===== src/rtl/eth_cfg_seq.sv =====
// eth_cfg_seq: command FIFO and pacing sequencer in front of the usr_* config port.
// Optional write readback check: define ETH_CFG_SEQ_WR_VERIFY_EN.
module eth_cfg_seq #(
    parameter int ADDR_WIDTH = 32,
    parameter int DATA_WIDTH = 32,
    parameter int FIFO_DEPTH = 8,
    parameter int WR_GAP     = 16,
    parameter int RD_TIMEOUT = 1024
) (
    input  logic                          clk,
    input  logic                          rst,
    input  logic                          seq_en,
    input  logic                          cmd_valid,
    output logic                          cmd_ready,
    input  logic                          cmd_rd,
    input  logic [ADDR_WIDTH-1:0]         cmd_addr,
    input  logic [DATA_WIDTH-1:0]         cmd_wdata,
    output logic                          rsp_valid,
    input  logic                          rsp_ready,
    output logic [DATA_WIDTH-1:0]         rsp_rdata,
    output logic                          rsp_err,
    output logic                          eth_en,
    input  logic                          eth_rst_done,
    input  logic                          eth_init_done,
    output logic                          usr_wr_en,
    output logic [ADDR_WIDTH-1:0]         usr_wr_addr,
    output logic [DATA_WIDTH-1:0]         usr_wr_data,
    output logic                          usr_rd_en,
    output logic [ADDR_WIDTH-1:0]         usr_rd_addr,
    input  logic                          usr_rd_vld,
    input  logic [DATA_WIDTH-1:0]         usr_rd_data,
    output logic                          busy,
    output logic [$clog2(FIFO_DEPTH):0]   fifo_level,
    output logic [15:0]                   err_cnt
);

    localparam int PW = $clog2(FIFO_DEPTH);
    localparam int LW = PW + 1;
    localparam int FW = 1 + ADDR_WIDTH + DATA_WIDTH;
    localparam int GW = $clog2(WR_GAP + 1);
    localparam int TW = $clog2(RD_TIMEOUT);

    typedef enum logic [2:0] {
        S_DISABLED,
        S_WAIT_INIT,
        S_IDLE,
        S_WR,
        S_GAP,
        S_RD,
        S_RD_WAIT,
        S_RSP
    } state_t;

    state_t state_q, state_d;

    logic [FW-1:0]         mem [FIFO_DEPTH];
    logic [PW-1:0]         wr_ptr, rd_ptr;
    logic [LW-1:0]         level;
    logic                  fifo_full, fifo_empty;
    logic                  push, pop;
    logic                  head_rd;
    logic [ADDR_WIDTH-1:0] head_addr;
    logic [DATA_WIDTH-1:0] head_data;

    logic [ADDR_WIDTH-1:0] wr_addr_q, rd_addr_q;
    logic [DATA_WIDTH-1:0] wr_data_q;
    logic [GW-1:0]         gap_cnt;
    logic [TW-1:0]         tmr;
    logic                  gap_last, tmr_last;

    logic                  rsp_ld, rsp_err_d;
    logic [DATA_WIDTH-1:0] rsp_data_d;
    logic                  rsp_err_q;
    logic [DATA_WIDTH-1:0] rsp_data_q;
    logic                  eth_en_q;
    logic [15:0]           err_cnt_q;

`ifdef ETH_CFG_SEQ_WR_VERIFY_EN
    logic                  vfy_q, vfy_start;
`endif

    assign fifo_full  = (level == LW'(FIFO_DEPTH));
    assign fifo_empty = (level == '0);
    assign cmd_ready  = !fifo_full && seq_en && !rst;
    assign push       = cmd_valid && cmd_ready;
    assign {head_rd, head_addr, head_data} = mem[rd_ptr];

    assign gap_last = (gap_cnt == GW'(WR_GAP - 1));
    assign tmr_last = (tmr == TW'(RD_TIMEOUT - 1));

    // Command storage; contents need no reset since level gates every read.
    always_ff @(posedge clk) begin
        if (push) begin
            mem[wr_ptr] <= {cmd_rd, cmd_addr, cmd_wdata};
        end
    end

    // FIFO pointers and occupancy; dropping seq_en flushes the queue.
    always_ff @(posedge clk) begin
        if (rst || !seq_en) begin
            wr_ptr <= '0;
            rd_ptr <= '0;
            level  <= '0;
        end else begin
            if (push) wr_ptr <= wr_ptr + PW'(1);
            if (pop)  rd_ptr <= rd_ptr + PW'(1);
            case ({push, pop})
                2'b10:   level <= level + LW'(1);
                2'b01:   level <= level - LW'(1);
                default: level <= level;
            endcase
        end
    end

    // State register.
    always_ff @(posedge clk) begin
        if (rst) begin
            state_q <= S_DISABLED;
        end else begin
            state_q <= state_d;
        end
    end

    // Next-state, FIFO pop and response load decisions.
    always_comb begin
        state_d    = state_q;
        pop        = 1'b0;
        rsp_ld     = 1'b0;
        rsp_err_d  = 1'b0;
        rsp_data_d = '0;
`ifdef ETH_CFG_SEQ_WR_VERIFY_EN
        vfy_start  = 1'b0;
`endif
        if (!seq_en) begin
            state_d = S_DISABLED;
        end else begin
            unique case (state_q)
                S_DISABLED: state_d = S_WAIT_INIT;
                S_WAIT_INIT: begin
                    if (eth_rst_done && eth_init_done) state_d = S_IDLE;
                end
                S_IDLE: begin
                    if (!eth_init_done) begin
                        state_d = S_WAIT_INIT;
                    end else if (!fifo_empty) begin
                        pop     = 1'b1;
                        state_d = head_rd ? S_RD : S_WR;
                    end
                end
                S_WR: state_d = eth_init_done ? S_GAP : S_WAIT_INIT;
                S_GAP: begin
                    if (!eth_init_done) begin
                        state_d = S_WAIT_INIT;
                    end else if (gap_last) begin
`ifdef ETH_CFG_SEQ_WR_VERIFY_EN
                        state_d   = S_RD;
                        vfy_start = 1'b1;
`else
                        state_d   = S_IDLE;
`endif
                    end
                end
                S_RD: begin
                    if (!eth_init_done) begin
                        state_d   = S_RSP;
                        rsp_ld    = 1'b1;
                        rsp_err_d = 1'b1;
                    end else begin
                        state_d = S_RD_WAIT;
                    end
                end
                S_RD_WAIT: begin
                    if (!eth_init_done) begin
                        state_d   = S_RSP;
                        rsp_ld    = 1'b1;
                        rsp_err_d = 1'b1;
                    end else if (usr_rd_vld) begin
`ifdef ETH_CFG_SEQ_WR_VERIFY_EN
                        if (vfy_q && usr_rd_data == wr_data_q) begin
                            state_d = S_IDLE;
                        end else begin
                            state_d    = S_RSP;
                            rsp_ld     = 1'b1;
                            rsp_err_d  = vfy_q;
                            rsp_data_d = usr_rd_data;
                        end
`else
                        state_d    = S_RSP;
                        rsp_ld     = 1'b1;
                        rsp_data_d = usr_rd_data;
`endif
                    end else if (tmr_last) begin
                        state_d   = S_RSP;
                        rsp_ld    = 1'b1;
                        rsp_err_d = 1'b1;
                    end
                end
                S_RSP: begin
                    if (rsp_ready) begin
                        state_d = eth_init_done ? S_IDLE : S_WAIT_INIT;
                    end
                end
                default: state_d = S_DISABLED;
            endcase
        end
    end

    // Datapath: latched command fields, pacing counters, response and error count.
    always_ff @(posedge clk) begin
        if (rst) begin
            eth_en_q   <= 1'b0;
            wr_addr_q  <= '0;
            wr_data_q  <= '0;
            gap_cnt    <= '0;
            tmr        <= '0;
            rsp_err_q  <= 1'b0;
            rsp_data_q <= '0;
            err_cnt_q  <= '0;
        end else begin
            eth_en_q <= seq_en;
            if (pop && !head_rd) begin
                wr_addr_q <= head_addr;
                wr_data_q <= head_data;
            end
            gap_cnt <= (state_q == S_GAP) ? gap_cnt + GW'(1) : '0;
            tmr     <= (state_q == S_RD_WAIT) ? tmr + TW'(1) : '0;
            if (rsp_ld) begin
                rsp_err_q  <= rsp_err_d;
                rsp_data_q <= rsp_data_d;
            end
            if (rsp_ld && rsp_err_d && err_cnt_q != 16'hFFFF) begin
                err_cnt_q <= err_cnt_q + 16'd1;
            end
        end
    end

    // Read address holds between strobes; readback reuses the write address.
    always_ff @(posedge clk) begin
        if (rst) begin
            rd_addr_q <= '0;
        end else if (pop && head_rd) begin
            rd_addr_q <= head_addr;
`ifdef ETH_CFG_SEQ_WR_VERIFY_EN
        end else if (vfy_start) begin
            rd_addr_q <= wr_addr_q;
`endif
        end
    end

`ifdef ETH_CFG_SEQ_WR_VERIFY_EN
    // Marks the outstanding read as an automatic readback of the last write.
    always_ff @(posedge clk) begin
        if (rst) begin
            vfy_q <= 1'b0;
        end else if (pop) begin
            vfy_q <= 1'b0;
        end else if (vfy_start) begin
            vfy_q <= 1'b1;
        end
    end
`endif

    assign usr_wr_en   = (state_q == S_WR) && eth_init_done && seq_en;
    assign usr_rd_en   = (state_q == S_RD) && eth_init_done && seq_en;
    assign usr_wr_addr = wr_addr_q;
    assign usr_wr_data = wr_data_q;
    assign usr_rd_addr = rd_addr_q;
    assign rsp_valid   = (state_q == S_RSP);
    assign rsp_rdata   = rsp_data_q;
    assign rsp_err     = rsp_err_q;
    assign eth_en      = eth_en_q;
    assign err_cnt     = err_cnt_q;
    assign fifo_level  = level;
    assign busy        = (state_q inside {S_WR, S_GAP, S_RD, S_RD_WAIT, S_RSP})
                         || !fifo_empty;

endmodule


===== config.mk =====
export PLATFORM = ihp-sg13g2
export DESIGN_NAME = eth_cfg_seq
export DESIGN_NICKNAME = d
export VERILOG_FILES = /design/src/rtl/eth_cfg_seq.sv
export SDC_FILE = /design/constraint.sdc
export NUM_CORES = 1
export LEC_CHECK = 0
export BUFFER_PORTS_ARGS = -buffer_cell sg13g2_buf_2
export CAP_MARGIN = 20
export CORE_MARGIN = 17
export CORE_UTILIZATION = 45
export CTS_BUF_LIST = sg13g2_buf_8
export DETAILED_ROUTE_END_ITERATION = 8
export PLACE_DENSITY = 0.79
export REMOVE_ABC_BUFFERS = 1
export SYNTH_ARGS = -nofsm -noshare
export SYNTH_HDL_FRONTEND = slang
export SYNTH_SLANG_ARGS = --single-unit

===== constraint.sdc =====
create_clock -name clk -period 1.3 [get_ports clk]
set_input_delay 0 -clock clk [delete_from_list [all_inputs] [get_ports clk]]
set_output_delay 0 -clock clk [all_outputs]
set_load 0.005 [all_outputs]

# Word level (Yosys, flattened, before mapping)
# Memories as Yosys holds them, arrays and structs flattened. A register that Yosys moved wholly into a read port is not among the register bits.
# Index checks and enable logic that the tools add are counted.
[word_totals] register_bits=174 ramBits=520 output_inout_bits=155 elab_cells=106 n_memories=1
[mem_list] memory="mem" words=8 word_bits=65 read_ports=1 rd_clocked_by_memory_dff=1 wr=1 line="56" rtl="logic [FW-1:0] mem [FIFO_DEPTH];"
[classes] add_sub_neg=7 n_eq_ne=18 n_mux=37 bitwise_logic=3 reduce_logical=27
[op_table] cell="32-bit 2-to-1 mux" count=4
[op_table] cell="3-bit 2-to-1 mux" count=13
[op_table] cell="3-bit case mux with 8 select lines" count=1
[op_table] cell="16-bit by 1-bit adder with 16-bit output (second input constant)" count=1
[op_table] cell="16-bit != test (second input constant)" count=1
[op_table] cell="1-bit 2-to-1 mux" count=15
[op_table] cell="3-bit == test (second input constant)" count=4
[op_table] cell="1-bit logical AND" count=12
[op_table] cell="10-bit by 1-bit adder with 10-bit output (second input constant)" count=1
[op_table] cell="10-bit == test (second input constant)" count=1
[op_table] cell="4-bit case mux with 2 select lines" count=1
[op_table] cell="3-bit by 1-bit adder with 3-bit output (second input constant)" count=2
[op_table] cell="3-bit by 2-bit == test with 1-bit output (second input constant)" count=2
[op_table] cell="3-bit != test (second input constant)" count=2
[op_table] cell="2-bit OR reduction" count=3
[op_table] cell="5-bit by 1-bit adder with 5-bit output (second input constant)" count=1
[op_table] cell="5-bit by 4-bit == test with 1-bit output (second input constant)" count=1
[op_table] cell="1-bit zero test" count=5
[op_table] cell="5-bit AND reduction" count=1
[op_table] cell="5-bit nonzero test" count=1
[op_table] cell="4-bit by 1-bit adder with 4-bit output (second input constant)" count=1
[op_table] cell="4-bit == test (second input constant)" count=1
[op_table] cell="4-bit zero test" count=1
[op_table] cell="4-bit != test (second input constant)" count=1
[op_table] cell="12 further kinds" count=16

# Longest topological paths before layout
[logic_depth] ltp_word=8 depth_mapped=10

# Least setup slack after synthesis
# No wires, ideal clock.
[synth_timing] path_type="reg-to-reg" startpoint="reg tmr[0]" endpoint="reg err_cnt_q[11] (netlist: err_cnt[11])" setup_ps=122 arrival_time_ps=1192 slack_ps=-14 stages_incl_launch_ff=10 synth_period_minus_slack_ps=1314 path_cell_list="dfrbpq_1 buf_8 and4_1 buf_4 a21oi_1 or4_1 buf_4 buf_8 nor3_1 mux2_1"
[synth_between] elab_chain_len=8 elab_cells_between_ends=12 classes_between="eq/ne (1); mux (9); reduce/logical (2)"
[synth_lines] item="start, declared" line="68" rtl="logic [TW-1:0] tmr;"
[synth_lines] item="start signal, assigned" line="226" rtl="tmr <= (state_q == S_RD_WAIT) ? tmr + TW'(1) : '0;"
[synth_lines] item="10-bit == test (*)" line="89" rtl="assign tmr_last = (tmr == TW'(RD_TIMEOUT - 1));"
[synth_lines] item="1-bit 2-to-1 mux (*)" line="192" rtl="end else if (tmr_last) begin"
[synth_lines] item="1-bit 2-to-1 mux" line="177" rtl="end else if (usr_rd_vld) begin"
[synth_lines] item="1-bit 2-to-1 mux" line="173" rtl="if (!eth_init_done) begin"
[synth_lines] item="1-bit case mux with 2 select lines" line="137" rtl="unique case (state_q)"
[synth_lines] item="1-bit 2-to-1 mux" line="134" rtl="if (!seq_en) begin"
[synth_lines] item="1-bit logical AND (*) (2 in a row)" line="231" rtl="if (rsp_ld && rsp_err_d && err_cnt_q != 16'hFFFF) begin"
[synth_lines] item="end signal, assigned" line="232" rtl="err_cnt_q <= err_cnt_q + 16'd1;"
[synth_lines] item="end, declared" line="76" rtl="logic [15:0] err_cnt_q;"
# Mark *: on every way between the ends. The rest lies on a longest branch, timed or not.
# A chain may end at the register's enable or synchronous reset.

==> flow_metrics.py <==
metrics = {
    "run_status": {
        "outcome": "finished, violations left",
        "violations": "fanout limit, setup timing",
    },
    "place": {
        "io_buffers": 259,
        "gp_congestion": 0.4723,
        "dp_hpwl_microns": 79380,
    },
    "die": {
        "fp.dieW_microns": 395.0,
        "rows": 94,
        "coreArea_sq_mm": 0.1281,
        "die_area_sq_mm": 0.1560,
        "n_tap_cell": 0,
        "pin_count": 260,
        "initial_utilization_pct": 45.78,
        "dieHeight_microns": 395.0,
    },
    "power_and_ir_drop": {
        "ir_worst_vdd_mv": 8.767,
        "power.leakage_nw": 3950,
        "power_density_mw_per_mm2": 593.9,
    },
    "clock_tree": {
        "ctsRootBufferMaster": "buf_8",
        "clk_pin_slew_ns": 0.03,
        "cts_buffer_depth": 3,
        "clock-sinks": 697,
        "tritoncts": "built",
        "cts_made_buffers": 105,
        "clock_latency_ns": 0.40,
        "cts_max_level": 4,
    },
    "critical_path": {
        "worstPathMaxFanout": 8,
        "end_kind": "register",
        "cp.depth": 10,
        "reg2reg_depth": 10,
        "cp_common_cell": "buf_8",
        "cp.arrival_ns": 1.64,
        "crit_path_top_delay_cell": "dfrbpq_2",
        "cp-start-kind": "register",
        "slowest_delay_ns": 0.19,
        "r2r-end": "usr_wr_addr[21]$_SDFFE_PP0P_",
        "rrSetupSlack_ns": -0.08,
        "critPathRequiredTime_ns": 1.57,
        "path_class": "register to register",
        "critical-path-top-delay-family": "simple AND/OR/NAND/NOR gates",
        "path_buf_inv": 5,
        "crit_chain": "buf_8, nand2b_1, and4_1, nor4_2, buf_8, nor2_2, buf_2, buf_8, buf_8, mux2_1",
    },
    "cells_and_area": {
        "syn_to_final_growth_pct": 26.87,
        "fin_nets": 3665,
        "n_antenna_cell": 0,
        "drive_above_1_share_pct": 18.72,
    },
    "sta": {
        "maxSlewHeadroom_pct": 86.26,
        "max_freq_mhz": 726.2,
        "timing.setup.tns_ns": -4.016,
        "setup_ws_ns": -0.07700,
        "hold_violations": 0,
        "setup_violations": 104,
        "hold_slack_ns": 0.04963,
        "drv_slew": 0,
        "period_needed_ns": 1.377,
        "fin_crit_sh_pct": 105.9,
        "worstMarginPinSlew_ns": 0.3444,
        "rsz0062_at_grt": "true",
        "finClkSkew_ns": 0.01458,
        "drv_fanout": 1,
    },
    "yosys": {
        "synth_area_per_cell_sq_um": 25.76,
        "synthTopCellsByCount": "dfrbpq_1 (697), mux2_1 (625), mux4_1 (128)",
        "yosysWarningCount": 1,
        "synth-seq-cells": 697,
        "netlist-cell-type-count": 40,
        "yosys.area.top_type": "dfrbpq_1",
        "synth.most_common_cell": "dfrbpq_1",
        "synth.yosys.seq_area_share_pct": 58.23,
        "synthFlopType": "dfrbpq_1",
        "syn_inst": 2276,
        "synth.area.top_cells": "dfrbpq_1 (58%), mux2_1 (19%), mux4_1 (8.3%)",
        "synth_top_area_share_pct": 58.23,
        "syn-cell-area_sq_mm": 0.05864,
    },
    "detailed_routing": {
        "drtIter0Drc": 909,
        "avgViaCountPerCell": 5.647,
        "route.vias.total": 20150,
        "wirelength_microns": 111300,
        "routed-wl-metal3_microns": 49900,
        "drc_errors": 0,
        "wl_metal4_microns": 1519,
        "final_antenna_net_count": 0,
        "first_pass_iters": 4,
        "avgRoutedWirePerCell_microns": 31.18,
        "wl_metal2_microns": 59830,
    },
    "flow_run": {
        "drv_cap": 0,
    },
    "global_route": {
        "gr-usage-all-layers_pct": 8.974,
        "grt_start_max_net_pins": 17,
        "grt_pass1_wl_microns": 164000,
        "antenna_found_initial": 0,
        "overflow": 0,
        "grt_pass1_vias": 21910,
    },
    "worst_hold_path": {
        "min_from": "eth_init_done",
        "holdPathStages": 5,
        "min_to": "state_q[1]$_SDFFE_PP0P_",
        "min_path_type": "input pin to register",
    },
}
metrics by stage:
stage	util, %	cell area [sq um]	setup WS, ns	cells	total power (W)
CTS	56.89	72860	-0.06606	3543	0.04413
global route	58.08	74390	-0.1338	3568	0.04529
finish	58.08	74390	-0.07700	3568	0.04418
floorplan	-	60780	-6.305	2718	0.03145
global placement	52.92	67780	-0.1377	3305	0.03220
detailed placement	52.92	67780	-0.1480	3306	0.03224
registers in the layout, indices dropped and copies added (netlist names), named ones only:
name         count
mem            520
rsp_rdata       32
usr_rd_addr     32
usr_wr_addr     32
usr_wr_data     32
err_cnt         16
tmr             10
gap_cnt          5
fifo_level       4
rd_ptr           3
state_q          3
wr_ptr           3
eth_en           1
rsp_err          1
worst max path at each step:
stage / end / slack (ns)
after floorplan: usr_rd_addr[0]$_SDFFE_PP0P_ / -6.31
after global placement: usr_wr_data[1]$_SDFFE_PP0P_ / -0.14
after detailed placement: usr_wr_addr[31]$_SDFFE_PP0P_ / -0.15
after CTS: usr_wr_addr[31]$_SDFFE_PP0P_ / -0.07
after global routing: rsp_rdata[18]$_SDFFE_PP0P_ / -0.13
final: usr_wr_addr[21]$_SDFFE_PP0P_ / -0.08
final cells by class:
cell class,instances,area [sq um]
clock buffer,113,2665
clock inverter,2,18.14
fill,6135,53690
inverter,17,96.16
multi-input combinational,1307,21640
sequential,697,34160
tie,697,5059
timing repair buffer,735,10750
worst min-delay path, delay by kind of cell:
kind	cells	cell delay (ns)
simple gates	1	0.07
compound gates	1	0.06
buf+inv	3	0.28
report_power, final:
group | total (W) | internal (W) | switching (W)
clock network | 0.0118 | 0.00640 | 0.00536
registers | 0.0300 | 0.0298 | 0.000221
logic | 0.00242 | 0.00135 | 0.00107
total | 0.0442 | 0.0375 | 0.00665
repair_timing:
action / CTS / global route
setup buffers: 20 / 31
hold buffers: 103 / 0
endpoints found under the setup margin: 436 / 496
hold endpoints to repair: 558 / 0
pin swaps: 14 / 44
resized for setup: 84 / 119
cell families (layout without fill, tap and decap cells):
kind of cell | count (synthesis) | in the layout | synth area share (%)
muxes | 753 | 753 | 27.66
DFF | 697 | 697 | 58.23
and+or+nand+nor | 363 | 363 | 5.567
buffers and inverters | 271 | 867 | 5.124
AOI/OAI and AO/OA | 170 | 170 | 2.890
xor gates and xnor gates | 21 | 21 | 0.5198
other | 1 | 697 | 0.01238
cells in the final DEF (no fill, tap or decap), types with 80 or more instances in the layout:
| cell | count |
|---|---|
| buf_2 | 310 |
| dfrbpq_1 | 688 |
| buf_8 | 215 |
| buf_1 | 130 |
| mux2_1 | 625 |
| mux4_1 | 128 |
| a21oi_1 | 80 |
| nand2_1 | 88 |
| dlygate4sd3_1 | 103 |
| tiehi | 697 |
metal layers:
metal   part of all wire, %  global-route usage, %
Metal2                   54                  21.38
Metal3                   45                  14.95
Metal4                  1.4                 0.1529
Metal5                    0                      0
(Power assumes the default switching activity.)
